File: config.mk
export PLATFORM = ihp-sg13g2
export DESIGN_NAME = mux2_arbiter_flat
export DESIGN_NICKNAME = d
export VERILOG_FILES = /design/src/rtl/mux2_arb_pkg.sv /design/src/rtl/mux2_arbiter_if.sv /design/src/rtl/mux2.sv /design/src/rtl/mux2_arbiter.sv /design/src/flat_wrapper.sv
export SDC_FILE = /design/constraint.sdc
export NUM_CORES = 1
export LEC_CHECK = 0
export ABC_CLOCK_PERIOD_IN_PS = 2100
export BUFFER_PORTS_ARGS = -buffer_cell sg13g2_buf_2
export CAP_MARGIN = 20
export CORE_AREA = 24 24 95 98
export CTS_BUF_LIST = sg13g2_buf_8
export DETAILED_ROUTE_END_ITERATION = 6
export DIE_AREA = 0 0 119 122
export GPL_TIMING_DRIVEN = 0
export PLACE_DENSITY = 0.41
export SLEW_MARGIN = 20
export SYNTH_ARGS = -nofsm -noshare
export SYNTH_HDL_FRONTEND = slang
export SYNTH_SLANG_ARGS = --single-unit
File: constraint.sdc
create_clock -name clk -period 2.1 [get_ports clk]
set_input_delay 0.315 -clock clk [delete_from_list [all_inputs] [get_ports clk]]
set_output_delay 0.315 -clock clk [all_outputs]
set_load 0.005 [all_outputs]
File: src/rtl/mux2_arb_pkg.sv
// Shared definitions for the mux2 round-robin arbiter.
package mux2_arb_pkg;

  localparam logic [1:0] S_IDLE  = 2'b00;
  localparam logic [1:0] S_OWN_A = 2'b01;
  localparam logic [1:0] S_OWN_B = 2'b10;

  localparam int unsigned DefaultMaxHold = 4;
  localparam int unsigned HoldWidth      = 4;

  typedef enum logic [1:0] {
    StIdle = S_IDLE,
    StOwnA = S_OWN_A,
    StOwnB = S_OWN_B
  } state_e;

  typedef logic [HoldWidth-1:0] hold_t;

  // Identifies the most recently served requester.
  typedef enum logic {
    SideA = 1'b0,
    SideB = 1'b1
  } side_e;

endpackage

File: src/rtl/mux2_arbiter_if.sv
// Requester/consumer bundle around the shared mux2 result path.
interface mux2_arbiter_if;
  logic       ReqA;
  logic [1:0] DataA;
  logic       ReqB;
  logic [1:0] DataB;
  logic       GntA;
  logic       GntB;
  logic       Sel;
  logic [1:0] Result;
  logic       Valid;

  // Requesters and consumer side.
  modport master (
    output ReqA, DataA, ReqB, DataB,
    input  GntA, GntB, Sel, Result, Valid
  );

  // Arbiter side.
  modport slave (
    input  ReqA, DataA, ReqB, DataB,
    output GntA, GntB, Sel, Result, Valid
  );
endinterface

File: src/rtl/mux2.sv
// Existing 2:1 multiplexer for the 2-bit datapath; sel_i=0 picks d0_i.
module mux2 #(
  parameter int unsigned Width = 2
) (
  input  logic [Width-1:0] d0_i,
  input  logic [Width-1:0] d1_i,
  input  logic             sel_i,
  output logic [Width-1:0] y_o
);
  assign y_o = sel_i ? d1_i : d0_i;
endmodule

File: src/rtl/mux2_arbiter.sv
// Round-robin arbiter for the shared mux2 path with bounded hold time.
// MAX_HOLD must lie in 1..15.
module mux2_arbiter
  import mux2_arb_pkg::*;
#(
  parameter int unsigned MAX_HOLD = DefaultMaxHold
) (
  input logic          clk,
  input logic          rst_n,
  mux2_arbiter_if.slave bus
);

  localparam hold_t HoldLast = HoldWidth'(MAX_HOLD - 1);

  state_e     state_q, state_d;
  hold_t      hold_q, hold_d;
  side_e      last_q, last_d;
  logic       sel_q, sel_d;
  logic [1:0] result_q, result_d;
  logic       valid_q, valid_d;
  logic [1:0] mux_y;

  mux2 #(
    .Width (2)
  ) u_mux2 (
    .d0_i  (bus.DataA),
    .d1_i  (bus.DataB),
    .sel_i (sel_q),
    .y_o   (mux_y)
  );

  // Next-state, hold counter, last-served side and datapath updates.
  always_comb begin
    state_d  = state_q;
    hold_d   = '0;
    last_d   = last_q;
    sel_d    = sel_q;
    result_d = result_q;
    valid_d  = (state_q != StIdle);

    unique case (state_q)
      StIdle: begin
        if (bus.ReqA && bus.ReqB) begin
          state_d = (last_q == SideA) ? StOwnB : StOwnA;
        end else if (bus.ReqA) begin
          state_d = StOwnA;
        end else if (bus.ReqB) begin
          state_d = StOwnB;
        end
      end
      StOwnA: begin
        if (bus.ReqA && !(bus.ReqB && hold_q == HoldLast)) begin
          hold_d = (hold_q == HoldLast) ? hold_q : hold_q + 1'b1;
        end else if (bus.ReqB) begin
          state_d = StOwnB;
        end else begin
          state_d = StIdle;
        end
      end
      StOwnB: begin
        if (bus.ReqB && !(bus.ReqA && hold_q == HoldLast)) begin
          hold_d = (hold_q == HoldLast) ? hold_q : hold_q + 1'b1;
        end else if (bus.ReqA) begin
          state_d = StOwnA;
        end else begin
          state_d = StIdle;
        end
      end
      default: state_d = StIdle;
    endcase

    // Sel follows the owner and is held through IDLE.
    if (state_d == StOwnA) begin
      sel_d  = 1'b0;
      last_d = SideA;
    end else if (state_d == StOwnB) begin
      sel_d  = 1'b1;
      last_d = SideB;
    end

    if (state_q != StIdle) begin
      result_d = mux_y;
    end
  end

  // State and output registers with synchronous active-low reset.
  always_ff @(posedge clk) begin
    if (!rst_n) begin
      state_q  <= StIdle;
      hold_q   <= '0;
      last_q   <= SideB;
      sel_q    <= 1'b0;
      result_q <= 2'b00;
      valid_q  <= 1'b0;
    end else begin
      state_q  <= state_d;
      hold_q   <= hold_d;
      last_q   <= last_d;
      sel_q    <= sel_d;
      result_q <= result_d;
      valid_q  <= valid_d;
    end
  end

  assign bus.GntA   = (state_q == StOwnA);
  assign bus.GntB   = (state_q == StOwnB);
  assign bus.Sel    = sel_q;
  assign bus.Result = result_q;
  assign bus.Valid  = valid_q;

endmodule

File: src/flat_wrapper.sv
// flat-port wrapper written by rule: the top's interface ports become plain ports
module mux2_arbiter_flat import mux2_arb_pkg::*;
#(
  parameter int unsigned MAX_HOLD = DefaultMaxHold
)
  (clk, rst_n, bus_ReqA, bus_DataA, bus_ReqB, bus_DataB, bus_GntA, bus_GntB, bus_Sel, bus_Result, bus_Valid);
  mux2_arbiter_if bus_i ();
  input logic clk;
  input logic rst_n;
  input wire logic [$bits(bus_i.ReqA)-1:0] bus_ReqA;
  input wire logic [$bits(bus_i.DataA)-1:0] bus_DataA;
  input wire logic [$bits(bus_i.ReqB)-1:0] bus_ReqB;
  input wire logic [$bits(bus_i.DataB)-1:0] bus_DataB;
  output wire logic [$bits(bus_i.GntA)-1:0] bus_GntA;
  output wire logic [$bits(bus_i.GntB)-1:0] bus_GntB;
  output wire logic [$bits(bus_i.Sel)-1:0] bus_Sel;
  output wire logic [$bits(bus_i.Result)-1:0] bus_Result;
  output wire logic [$bits(bus_i.Valid)-1:0] bus_Valid;
  assign bus_i.ReqA = bus_ReqA;
  assign bus_i.DataA = bus_DataA;
  assign bus_i.ReqB = bus_ReqB;
  assign bus_i.DataB = bus_DataB;
  assign bus_GntA = bus_i.GntA;
  assign bus_GntB = bus_i.GntB;
  assign bus_Sel = bus_i.Sel;
  assign bus_Result = bus_i.Result;
  assign bus_Valid = bus_i.Valid;
  mux2_arbiter #(.MAX_HOLD(MAX_HOLD)) u_core (.clk(clk), .rst_n(rst_n), .bus(bus_i));
endmodule
==> results of run 1 <==
[metrics by stage]
step	worst slack [ns]	total power [W]
2_1_floorplan	1.25	0.000338
3_3_place_gp	1.01	0.000360
3_5_place_dp	0.945	0.000361
4_1_cts	0.901	0.000525
5_1_grt	0.758	0.000545
6_report	0.963	0.000519
[state kept, by name (all words and copies together), names as in the netlist]
name / cells
u_core.bus.Sel: 1
u_core.bus.Result: 2
u_core.hold_q: 4
u_core.bus.Valid: 1
u_core.state_q: 2
u_core.last_q: 1
[report_power, final]
part / internal [W] / switching [W]
registers: 0.000298 / 0.00000558
logic: 0.0000270 / 0.0000263
clock network: 0.000107 / 0.0000545
total: 0.000432 / 0.0000864
[layout make-up]
type | count | share of cell area
Clock buffer | 3 | 0.0472
Buffer | 4 | 0.0459
Inverter | 6 | 0.0218
Tie cell | 11 | 0.0532
Clock inverter | 1 | 0.00363
Multi-Input combinational cell | 55 | 0.376
Timing Repair Buffer | 16 | 0.0931
Sequential cell | 11 | 0.359
[cell families after synthesis]
| logic type | after synthesis | share of synthesized area |
|---|---|---|
| compound gates | 9 | 0.0853 |
| xor+xnor | 1 | 0.0120 |
| buf+inv | 10 | 0.0838 |
| flops | 11 | 0.445 |
| mux | 4 | 0.0599 |
| other cells | 1 | 0.00599 |
| simple gates | 41 | 0.308 |
[cells in the mapped netlist (all sizes together)]
cell type	instances	share of area
a21o	1	0.010
a21oi	4	0.030
a221oi	3	0.036
a22oi	1	0.0090
and2	4	0.031
and3	2	0.021
and4	1	0.012
buf	4	0.057
dfrbpq	11	0.44
inv	6	0.027
mux2	4	0.060
nand2	8	0.051
nand3	2	0.015
nand4	2	0.018
nor2	9	0.057
nor2b	2	0.018
nor3	9	0.067
nor4	2	0.018
tiehi	1	0.0060
xnor2	1	0.012
[path summary, 6_finish.rpt]
| check | startpoint | cells past startpoint | to |
|---|---|---|---|
| hold / removal | u_core.hold_q[0] | 2 | u_core.hold_q[1] |
| setup / recovery | u_core.state_q[0] | 6 | u_core.bus.Sel |
| hold reg to reg | u_core.hold_q[0] | 2 | u_core.hold_q[1] |
| setup reg to reg | u_core.state_q[0] | 6 | u_core.bus.Sel |
[routing by layer]
metal	part of all wire	GRT usage	vias to the layer above
Metal4	0.012	0	0
Metal5	0	0	-
Metal1	-	-	323
Metal3	0.49	0.0428	6
Metal2	0.49	0.0566	236
[worst register-to-register path: cells and delay by family, from the launching register on]
family,cells,stage delay (ns)
buffers and inverters,2,0.25
and+or+nand+nor,2,0.30
AOI/OAI and AO/OA,2,0.25
DFF,1,0.18
==> impl_metrics.csv, run 1 <==
group,metric,value,unit
detailed_routing,drtPass1Iterations,4,
global_route,globalRouteOverflowTotal,0,
setup_path,startpoint_type,"flip-flop",
cells_and_area,layout.nets,116,
cells_and_area,final-seq-area,539,sq um
yosys,yosys.cell_types.count,26,
cells_and_area,layout.cells.most_common_list,"sg13g2_buf_2 (13), sg13g2_dfrbpq_1 (11), sg13g2_tiehi (11)",
cells_and_area,final_non_filler_cells,107,
timing,final_period_minus_worst_setup_slack,1.14,ns
floorplanning,initial_core_util,0.252,
floorplanning,tapcell.inserted,0,
setup_path,cp.required,2.08,ns
detailed_routing,sum_of_routed_wire_segments_on_metal2,1.11,mm
yosys,synth.ff_latch_count,11,
clock_network,clock_tree.htree_level_count,1,
setup_path,timing.critical_path.fanout_max,8,
floorplanning,row_count,18,
place,finalWeightedCongestion,0.519,
setup_path,path_delay_family,"simple AND/OR/NAND/NOR gates",
detailed_routing,vias_per_cell,5.28,
setup_path,timing.critical_path.arrival,1.12,ns
timing,final_min_period_over_clock_period,0.541,
cells_and_area,drive_above_1_share,0.215,
worst_hold_path,hold_class,"flip-flop to flip-flop",
global_route,largest_net_degree_at_the_start_of_global_routing,9,
yosys,postSynthAreaPerCell,15.7,sq um
setup_path,worst-setup-path-type,"flip-flop to flip-flop",
detailed_routing,metal4RoutedLength,28,um
clock_network,cts_hold_repair.buffers,0,
timing,timing.max_slew.rel_slack,0.926,
place,placedCellCount,103,
yosys,mappedNetlistArea,1210,sq um
floorplanning,die_area,14500,sq um
place,portBuffers,13,
detailed_routing,drt_first_iter_violations,36,
cells_and_area,antenna-diode-count,0,
timing,fmax,0.880,GHz
pwr,leakagePower,210,nW
clock_network,clock_sinks,11,
detailed_routing,routedWlPerCell,21.0,um
cells_and_area,mostFrequentLayoutCell,"sg13g2_buf_2",
clock_network,cts_inserted_buffers,3,
clock_network,cts.repair_timing.setup_buffer_count,0,
detailed_routing,drc,0,
cells_and_area,areaGrowthSynthToFinish,23.8,%
timing,finalHoldWorstSlack,0.331,ns
detailed_routing,final_antenna_net_count,0,
pwr,power-per-cell-area,346,nW/um^2
timing,fin_setup_tns,0,ns
floorplanning,placeableCoreArea,4800,sq um
detailed_routing,detailroute.via_count,565,
timing,hold_violations,0,
detailed_routing,wl_metal3,1.11,mm
outcome,outcome,"finished clean",
timing,report.final.setup_viol,0,
clock_network,worstSkewPairLatency,0.13,ns
setup_path,endpoint_kind,"flip-flop",
clock_network,clk_root_buffer_cell,"sg13g2_buf_8",
global_route,track_usage,0.0245,
cells_and_area,multi_input_gate_area,564,sq um
place,detailed_place.area,1420,sq um
timing,clock_skew,0.000348,ns
timing,worst-slew-pin-transition,0.185,ns
flow_run,max-cap-violations,0,
yosys,ys_seq_area_frac,0.445,
clock_network,cts_resized,0,
global_route,grt_pass1_wl,3.79,mm
place,place_hpwl,1.83,mm
global_route,antenna_violations_before_repair,0,
setup_path,cp.buffers_inverters,2,
floorplanning,floorplan.die.height,122,um
setup_path,r2r_setup_slack,0.96,ns
pwr,ir_drop,0.00154,V
floorplanning,boundaryPins,14,
setup_path,timing.critical_path.cells,"buf_4 -> buf_1 -> nor2_1 -> a21oi_1 -> nand4_1 -> a221oi_1",
clock_network,path_clk_slew,0.03,ns
timing,final_max_slew_viol_count,0,
detailed_routing,postRouteWirelength,2.25,mm
setup_path,slowest_stage,"sg13g2_dfrbpq_1",
floorplanning,die-width,119,um
yosys,post_synth_inst_count,77,
global_route,via_count_of_the_first_global_routing_pass,643,
setup_path,critPathMaxStageDelay,0.18,ns
timing,drv_fanout,0,
cells_and_area,final_cell_area,1500,sq um
clock_network,cts_tree,"built",
clock_network,cts.path.max_buffers,2,
cells_and_area,fillCellCount,338,
cells_and_area,fin_util,0.313,
yosys,yosys_warnings,1,
timing,rsz0062_at_grt,"false",
No activity file was read; power rests on OpenSTA's default activity.
==> inputs of run 2 (changes only) <==
- ABC_AREA: not set -> 1
- ABC_CLOCK_PERIOD_IN_PS: 2100 -> 1100
- CORE_AREA: 24 24 95 98 -> 24 24 92 95
- DIE_AREA: 0 0 119 122 -> 0 0 116 119
- clock period: 2.1 -> 1.1 ns (I/O delays scaled with it)
==> impl_metrics.csv, run 2 <==
group,metric,value,unit
timing,rsz0062_at_grt,"false",
cells_and_area,layout.nets,110,
pwr,fin_total_pwr,0.00103,W
global_route,track_usage,0.0212,
global_route,via_count_of_the_first_global_routing_pass,531,
clock_network,cts_hold_repair.buffers,0,
clock_network,cts_resized,0,
detailed_routing,final_antenna_net_count,0,
detailed_routing,drtPass1Iterations,3,
yosys,yosys_most_used_dff,"sg13g2_dfrbpq_1",
yosys,mappedNetlistArea,1100,sq um
setup_path,cell_count_of_the_worst_reg_to_reg_path,5,
cells_and_area,antenna-diode-count,0,
setup_path,r2r_setup_slack,0.17,ns
clock_network,cts.repair_timing.setup_buffer_count,0,
timing,timing.max_slew.rel_slack,0.930,
setup_path,cp.required,1.10,ns
detailed_routing,drc,0,
worst_hold_path,worst_hold_path.endpoint,"u_core.bus.Result[1]",
worst_hold_path,hold_class,"input port to flip-flop",
timing,hold_violations,0,
global_route,grt_pass1_wl,3.10,mm
global_route,metal4_usage,0,
global_route,gr-max-usage-layer,"Metal2",
yosys,synth.most_common_cell,"sg13g2_dfrbpq_1",
outcome,outcome,"finished clean",
cells_and_area,mostFrequentLayoutCell,"sg13g2_buf_2",
yosys,postSynthAreaPerCell,14.8,sq um
detailed_routing,vias_per_cell,4.95,
timing,final_min_period_over_clock_period,0.849,
place,place_hpwl,1.59,mm
setup_path,critPathMaxStageDelay,0.22,ns
global_route,globalRoutemetal3Util,0.0338,
global_route,antenna_violations_before_repair,0,
setup_path,timing.critical_path.arrival,0.93,ns
timing,report.final.setup_viol,0,
timing,final_period_minus_worst_setup_slack,0.934,ns
floorplanning,die_area,13800,sq um
pwr,ir_drop,0.00337,V
yosys,ys_seq_area_frac,0.491,
floorplanning,row_count,18,
setup_path,timing.critical_path.fanout_max,4,
clock_network,cts_inserted_buffers,3,
floorplanning,die-width,116,um
setup_path,ff_to_ff_end,"u_core.hold_q[1]",
setup_path,start_of_the_worst_register_to_register_path,"u_core.state_q[0]",
yosys,yosys.cell_types.count,18,
clock_network,worstSkewPairLatency,0.12,ns
timing,final_max_slew_viol_count,0,
clock_network,cts.path.max_buffers,2,
yosys,yosys_warnings,1,
timing,fin_setup_tns,0,ns
setup_path,timing.critical_path.cells,"inv_2 -> nor2_2 -> nand3_1 -> a21o_2 -> nor3_2",
clock_network,cts_tree,"built",
setup_path,endpoint_kind,"flip-flop",
place,finalWeightedCongestion,0.486,
detailed_routing,routedWlPerCell,18.7,um
floorplanning,boundaryPins,14,
setup_path,worst-setup-path-type,"flip-flop to flip-flop",
detailed_routing,postRouteWirelength,1.89,mm
place,portBuffers,13,
timing,drv_fanout,0,
worst_hold_path,holdPathStages,3,
clock_network,clk_root_buffer_cell,"sg13g2_buf_8",
place,placedCellCount,97,
yosys,synth.ff_latch_count,11,
global_route,grt_use_metal2,0.0534,
floorplanning,tapcell.inserted,0,
timing,fmax,1.07,GHz
cells_and_area,final_non_filler_cells,101,
yosys,synth_top_area_share,0.491,
cells_and_area,largest-register,"u_core.hold_q",
worst_hold_path,worstHoldStart,"rst_n",
timing,clock_skew,0.000900,ns
floorplanning,placeableCoreArea,4600,sq um
yosys,synth_commonest_cells,"sg13g2_dfrbpq_1 (11), sg13g2_inv_1 (8), sg13g2_nand2_1 (8), sg13g2_o21ai_1 (8)",
cells_and_area,layout.cells.most_common_list,"sg13g2_buf_2 (13), sg13g2_dfrbpq_1 (11), sg13g2_tiehi (11)",
cells_and_area,drive_above_1_share,0.327,
clock_network,clock_sinks,11,
detailed_routing,drt_first_iter_violations,21,
cells_and_area,areaGrowthSynthToFinish,24.3,%
global_route,largest_net_degree_at_the_start_of_global_routing,7,
pwr,power-per-cell-area,755,nW/um^2
global_route,globalRouteOverflowTotal,0,
clock_network,clock_tree.htree_level_count,1,
flow_run,max-cap-violations,0,
setup_path,startpoint_type,"flip-flop",
yosys,post_synth_inst_count,74,
pwr,leakagePower,208,nW
floorplanning,floorplan.die.height,119,um
yosys,synth.top_cells.by_area,"sg13g2_dfrbpq_1 (49%), sg13g2_nor2_2 (6.9%), sg13g2_o21ai_1 (6.6%)",
timing,worst-slew-pin-transition,0.175,ns
yosys,synth_top_area_cell,"sg13g2_dfrbpq_1",
detailed_routing,detailroute.via_count,500,
cells_and_area,largest_reg_flops,4,
floorplanning,initial_core_util,0.238,
setup_path,slowest_stage,"sg13g2_dfrbpq_1",
clock_network,path_clk_slew,0.03,ns
==> run 2: cell count changes after synthesis, moves of 3 or more <==
cell             previous run  this run
sg13g2_nor3_1               9         1
sg13g2_o21ai_1              0         8
sg13g2_nor2_2               1         7
sg13g2_mux2_1               4         0
sg13g2_a221oi_1             3         0
sg13g2_and2_1               3         0
sg13g2_nand2_2              1         4
sg13g2_nand3_1              2         5
==> run 2: critical path, delay by kind of cell (launching register included) <==
kind	cells	cell delay, ns
compound gates	1	0.21
buf+inv	1	0.05
flops	1	0.22
simple gates	3	0.32
==> run 2: layout make-up <==
cell class,instances,area (sq um)
clock inverter,1,5.44
clock buffer,3,70.8
sequential,11,539
multi-input combinational,52,494
inverter,10,58.1
tie,11,79.8
timing repair buffer,13,118
fill,316,3240
==> run 2: report_power, final <==
part,switching [W],total [W],internal (W)
registers,0.0000162,0.000604,0.000588
clock network,0.0000995,0.000303,0.000204
logic,0.0000708,0.000123,0.0000517
==> run 2: worst max-delay path by stage <==
stage,cells past startpoint,from,slack [ns],to
floorplan,5,u_core.state_q[0],0.28,u_core.hold_q[1]
global placement,5,u_core.state_q[0],0.17,u_core.hold_q[1]
detailed placement,10,u_core.hold_q[0],0.16,u_core.last_q
CTS,5,u_core.state_q[0],0.15,u_core.hold_q[1]
global route,5,u_core.state_q[0],0.07,u_core.hold_q[1]
finish,5,u_core.state_q[0],0.17,u_core.hold_q[1]
==> run 2: logic make-up (layout without fill, tap and decap cells) <==
family | Yosys count | count (layout) | share of synthesized area
and+or+nand+nor | 37 | 37 | 0.306
AOI/OAI and AO/OA | 14 | 14 | 0.131
other | 1 | 11 | 0.00661
xor gates and xnor gates | 1 | 1 | 0.0132
DFF | 11 | 11 | 0.491
buffers and inverters | 10 | 27 | 0.0529
==> run 2: metal layers <==
layer / routed length [um] / vias up / share of wire
Metal5: 0 / - / 0
Metal4: 3 / 0 / 0.0016
Metal3: 839 / 2 / 0.44
Metal2: 1040 / 210 / 0.55
Metal1: - / 288 / -
==> run 2: per-stage QoR <==
step           hold slack (ns)  setup slack [ns]  instance area (sq um)   util
2_1_floorplan            0.252             0.280                   1170      -
3_3_place_gp             0.296             0.168                   1290  0.280
3_5_place_dp             0.308             0.163                   1290  0.280
4_1_cts                  0.212             0.148                   1360  0.296
5_1_grt                  0.226            0.0682                   1360  0.296
6_report                 0.217             0.166                   1360  0.296
==> inputs of run 3 (changes only) <==
- ABC_CLOCK_PERIOD_IN_PS: 1100 -> 900
- clock period: 1.1 -> 0.9 ns (I/O delays scaled with it)
==> impl_metrics.csv, run 3 (same netlist as run 2, synthesis figures left out) <==
group,metric,value,unit
cells_and_area,fin_util,0.305,
cells_and_area,largest-register,"u_core.hold_q",
global_route,track_usage,0.0212,
timing,final_min_period_over_clock_period,0.982,
outcome,outcome,"finished clean",
timing,report.final.setup_viol,0,
cells_and_area,drive_above_1_share,0.375,
pwr,ir_drop,0.00411,V
setup_path,timing.critical_path.fanout_max,4,
place,finalWeightedCongestion,0.486,
floorplanning,placeableCoreArea,4600,sq um
floorplanning,row_count,18,
timing,drv_fanout,0,
timing,timing.max_slew.rel_slack,0.947,
timing,fmax,1.13,GHz
setup_path,startpoint_type,"flip-flop",
setup_path,endpoint_kind,"flip-flop",
detailed_routing,drt_first_iter_violations,21,
setup_path,timing.critical_path.arrival,0.88,ns
clock_network,clock_tree.htree_level_count,1,
detailed_routing,detailroute.via_count,507,
cells_and_area,layout.cells.most_common_list,"sg13g2_buf_2 (14), sg13g2_tiehi (11), sg13g2_inv_1 (9), sg13g2_dfrbpq_1 (9)",
floorplanning,boundaryPins,14,
global_route,globalRouteOverflowTotal,0,
detailed_routing,drtPass1Iterations,3,
global_route,largest_net_degree_at_the_start_of_global_routing,7,
timing,final_period_minus_worst_setup_slack,0.884,ns
timing,final_max_slew_viol_count,0,
timing,setup_ws,0.0164,ns
floorplanning,die-width,116,um
detailed_routing,routedWlPerCell,18.8,um
clock_network,cts_tree,"built",
setup_path,worst-setup-path-type,"flip-flop to flip-flop",
setup_path,critPathMaxStageDelay,0.22,ns
clock_network,cts.path.max_buffers,2,
pwr,leakagePower,205,nW
setup_path,path_delay_family,"simple AND/OR/NAND/NOR gates",
clock_network,path_clk_slew,0.03,ns
cells_and_area,mostFrequentLayoutCell,"sg13g2_buf_2",
floorplanning,floorplan.die.height,119,um
global_route,antenna_violations_before_repair,0,
clock_network,clk_root_buffer_cell,"sg13g2_buf_8",
worst_hold_path,hold_class,"input port to flip-flop",
clock_network,cts_inserted_buffers,3,
timing,fin_setup_tns,0,ns
detailed_routing,sum_of_routed_wire_segments_on_metal2,1.10,mm
clock_network,clock_sinks,11,
floorplanning,tapcell.inserted,0,
detailed_routing,vias_per_cell,4.88,
global_route,via_count_of_the_first_global_routing_pass,540,
cells_and_area,layout.nets,113,
detailed_routing,final_antenna_net_count,0,
cells_and_area,final_cell_area,1400,sq um
place,detailed_place.area,1290,sq um
timing,clock_skew,0.00108,ns
place,dp_slack,-0.0374,ns
floorplanning,initial_core_util,0.238,
timing,rsz0062_at_grt,"true",
setup_path,timing.critical_path.cells,"inv_1 -> nor2_2 -> nand3_1 -> a21o_2 -> nor3_2",
timing,worst-slew-pin-transition,0.134,ns
pwr,power-per-cell-area,905,nW/um^2
place,portBuffers,13,
cells_and_area,largest_reg_flops,4,
detailed_routing,metal4RoutedLength,3,um
flow_run,max-cap-violations,0,
setup_path,cp.required,0.90,ns
floorplanning,die_area,13800,sq um
setup_path,slowest_stage,"sg13g2_a21o_2",
global_route,grt_pass1_wl,3.12,mm
cells_and_area,antenna-diode-count,0,
timing,hold_violations,0,
detailed_routing,wl_metal3,851,um
detailed_routing,postRouteWirelength,1.96,mm
detailed_routing,drc,0,
place,place_hpwl,1.59,mm
cells_and_area,areaGrowthSynthToFinish,27.8,%
clock_network,worstSkewPairLatency,0.12,ns
setup_path,cp.buffers_inverters,1,
-- run 3: cell type report --
| cell class | instances | area, sq um |
|---|---|---|
| sequential | 11 | 543 |
| timing repair buffer | 16 | 142 |
| clock inverter | 1 | 5.44 |
| clock buffer | 3 | 70.8 |
| multi-input combinational | 52 | 504 |
| inverter | 10 | 58.1 |
| fill | 319 | 3200 |
| tie | 11 | 79.8 |
-- run 3: through the flow --
stage	instances	power, W	hold WS [ns]
detailed placement	97	0.000898	0.308
global placement	97	0.000895	0.296
finish	104	0.00127	0.187
CTS	103	0.00128	0.182
floorplan	84	0.000835	0.222
global route	104	0.00134	0.196
-- run 3: what timing repair did --
action                                  CTS  global route
resized for setup                         1             4
hold buffers                              0             0
pin swaps                                 4             3
setup buffers                             2             1
endpoints found under the setup margin    6             6
-- run 3: worst paths after layout --
check / depth (start not counted) / slack (ns) / from / endpoint
min: 3 / 0.19 / rst_n / u_core.bus.Result[1]
max reg2reg: 5 / 0.02 / u_core.state_q[1] / u_core.hold_q[1]
min reg2reg: 1 / 0.28 / u_core.hold_q[0] / u_core.hold_q[0]
max: 5 / 0.02 / u_core.state_q[1] / u_core.hold_q[1]
-- run 3: power by group --
| part | switching, W | internal, W |
|---|---|---|
| Clock | 0.000122 | 0.000249 |
| Sequential | 0.0000208 | 0.000720 |
| Combinational | 0.0000893 | 0.0000672 |
| Total | 0.000232 | 0.00104 |
-- run 3: per-layer routing --
| layer | track usage | vias to the layer above | share of wire |
|---|---|---|---|
| Metal5 | 0 | - | 0 |
| Metal4 | 0 | 0 | 0.0015 |
| Metal3 | 0.0343 | 2 | 0.44 |
| Metal2 | 0.0531 | 211 | 0.56 |
| Metal1 | - | 294 | - |
-- run 3: worst reg2reg max path, delay by kind of cell (launching register included) --
kind / cells / stage delay (ns)
DFF: 1 / 0.20
and+or+nand+nor: 3 / 0.29
buffers and inverters: 1 / 0.06
AOI/OAI and AO/OA: 1 / 0.22
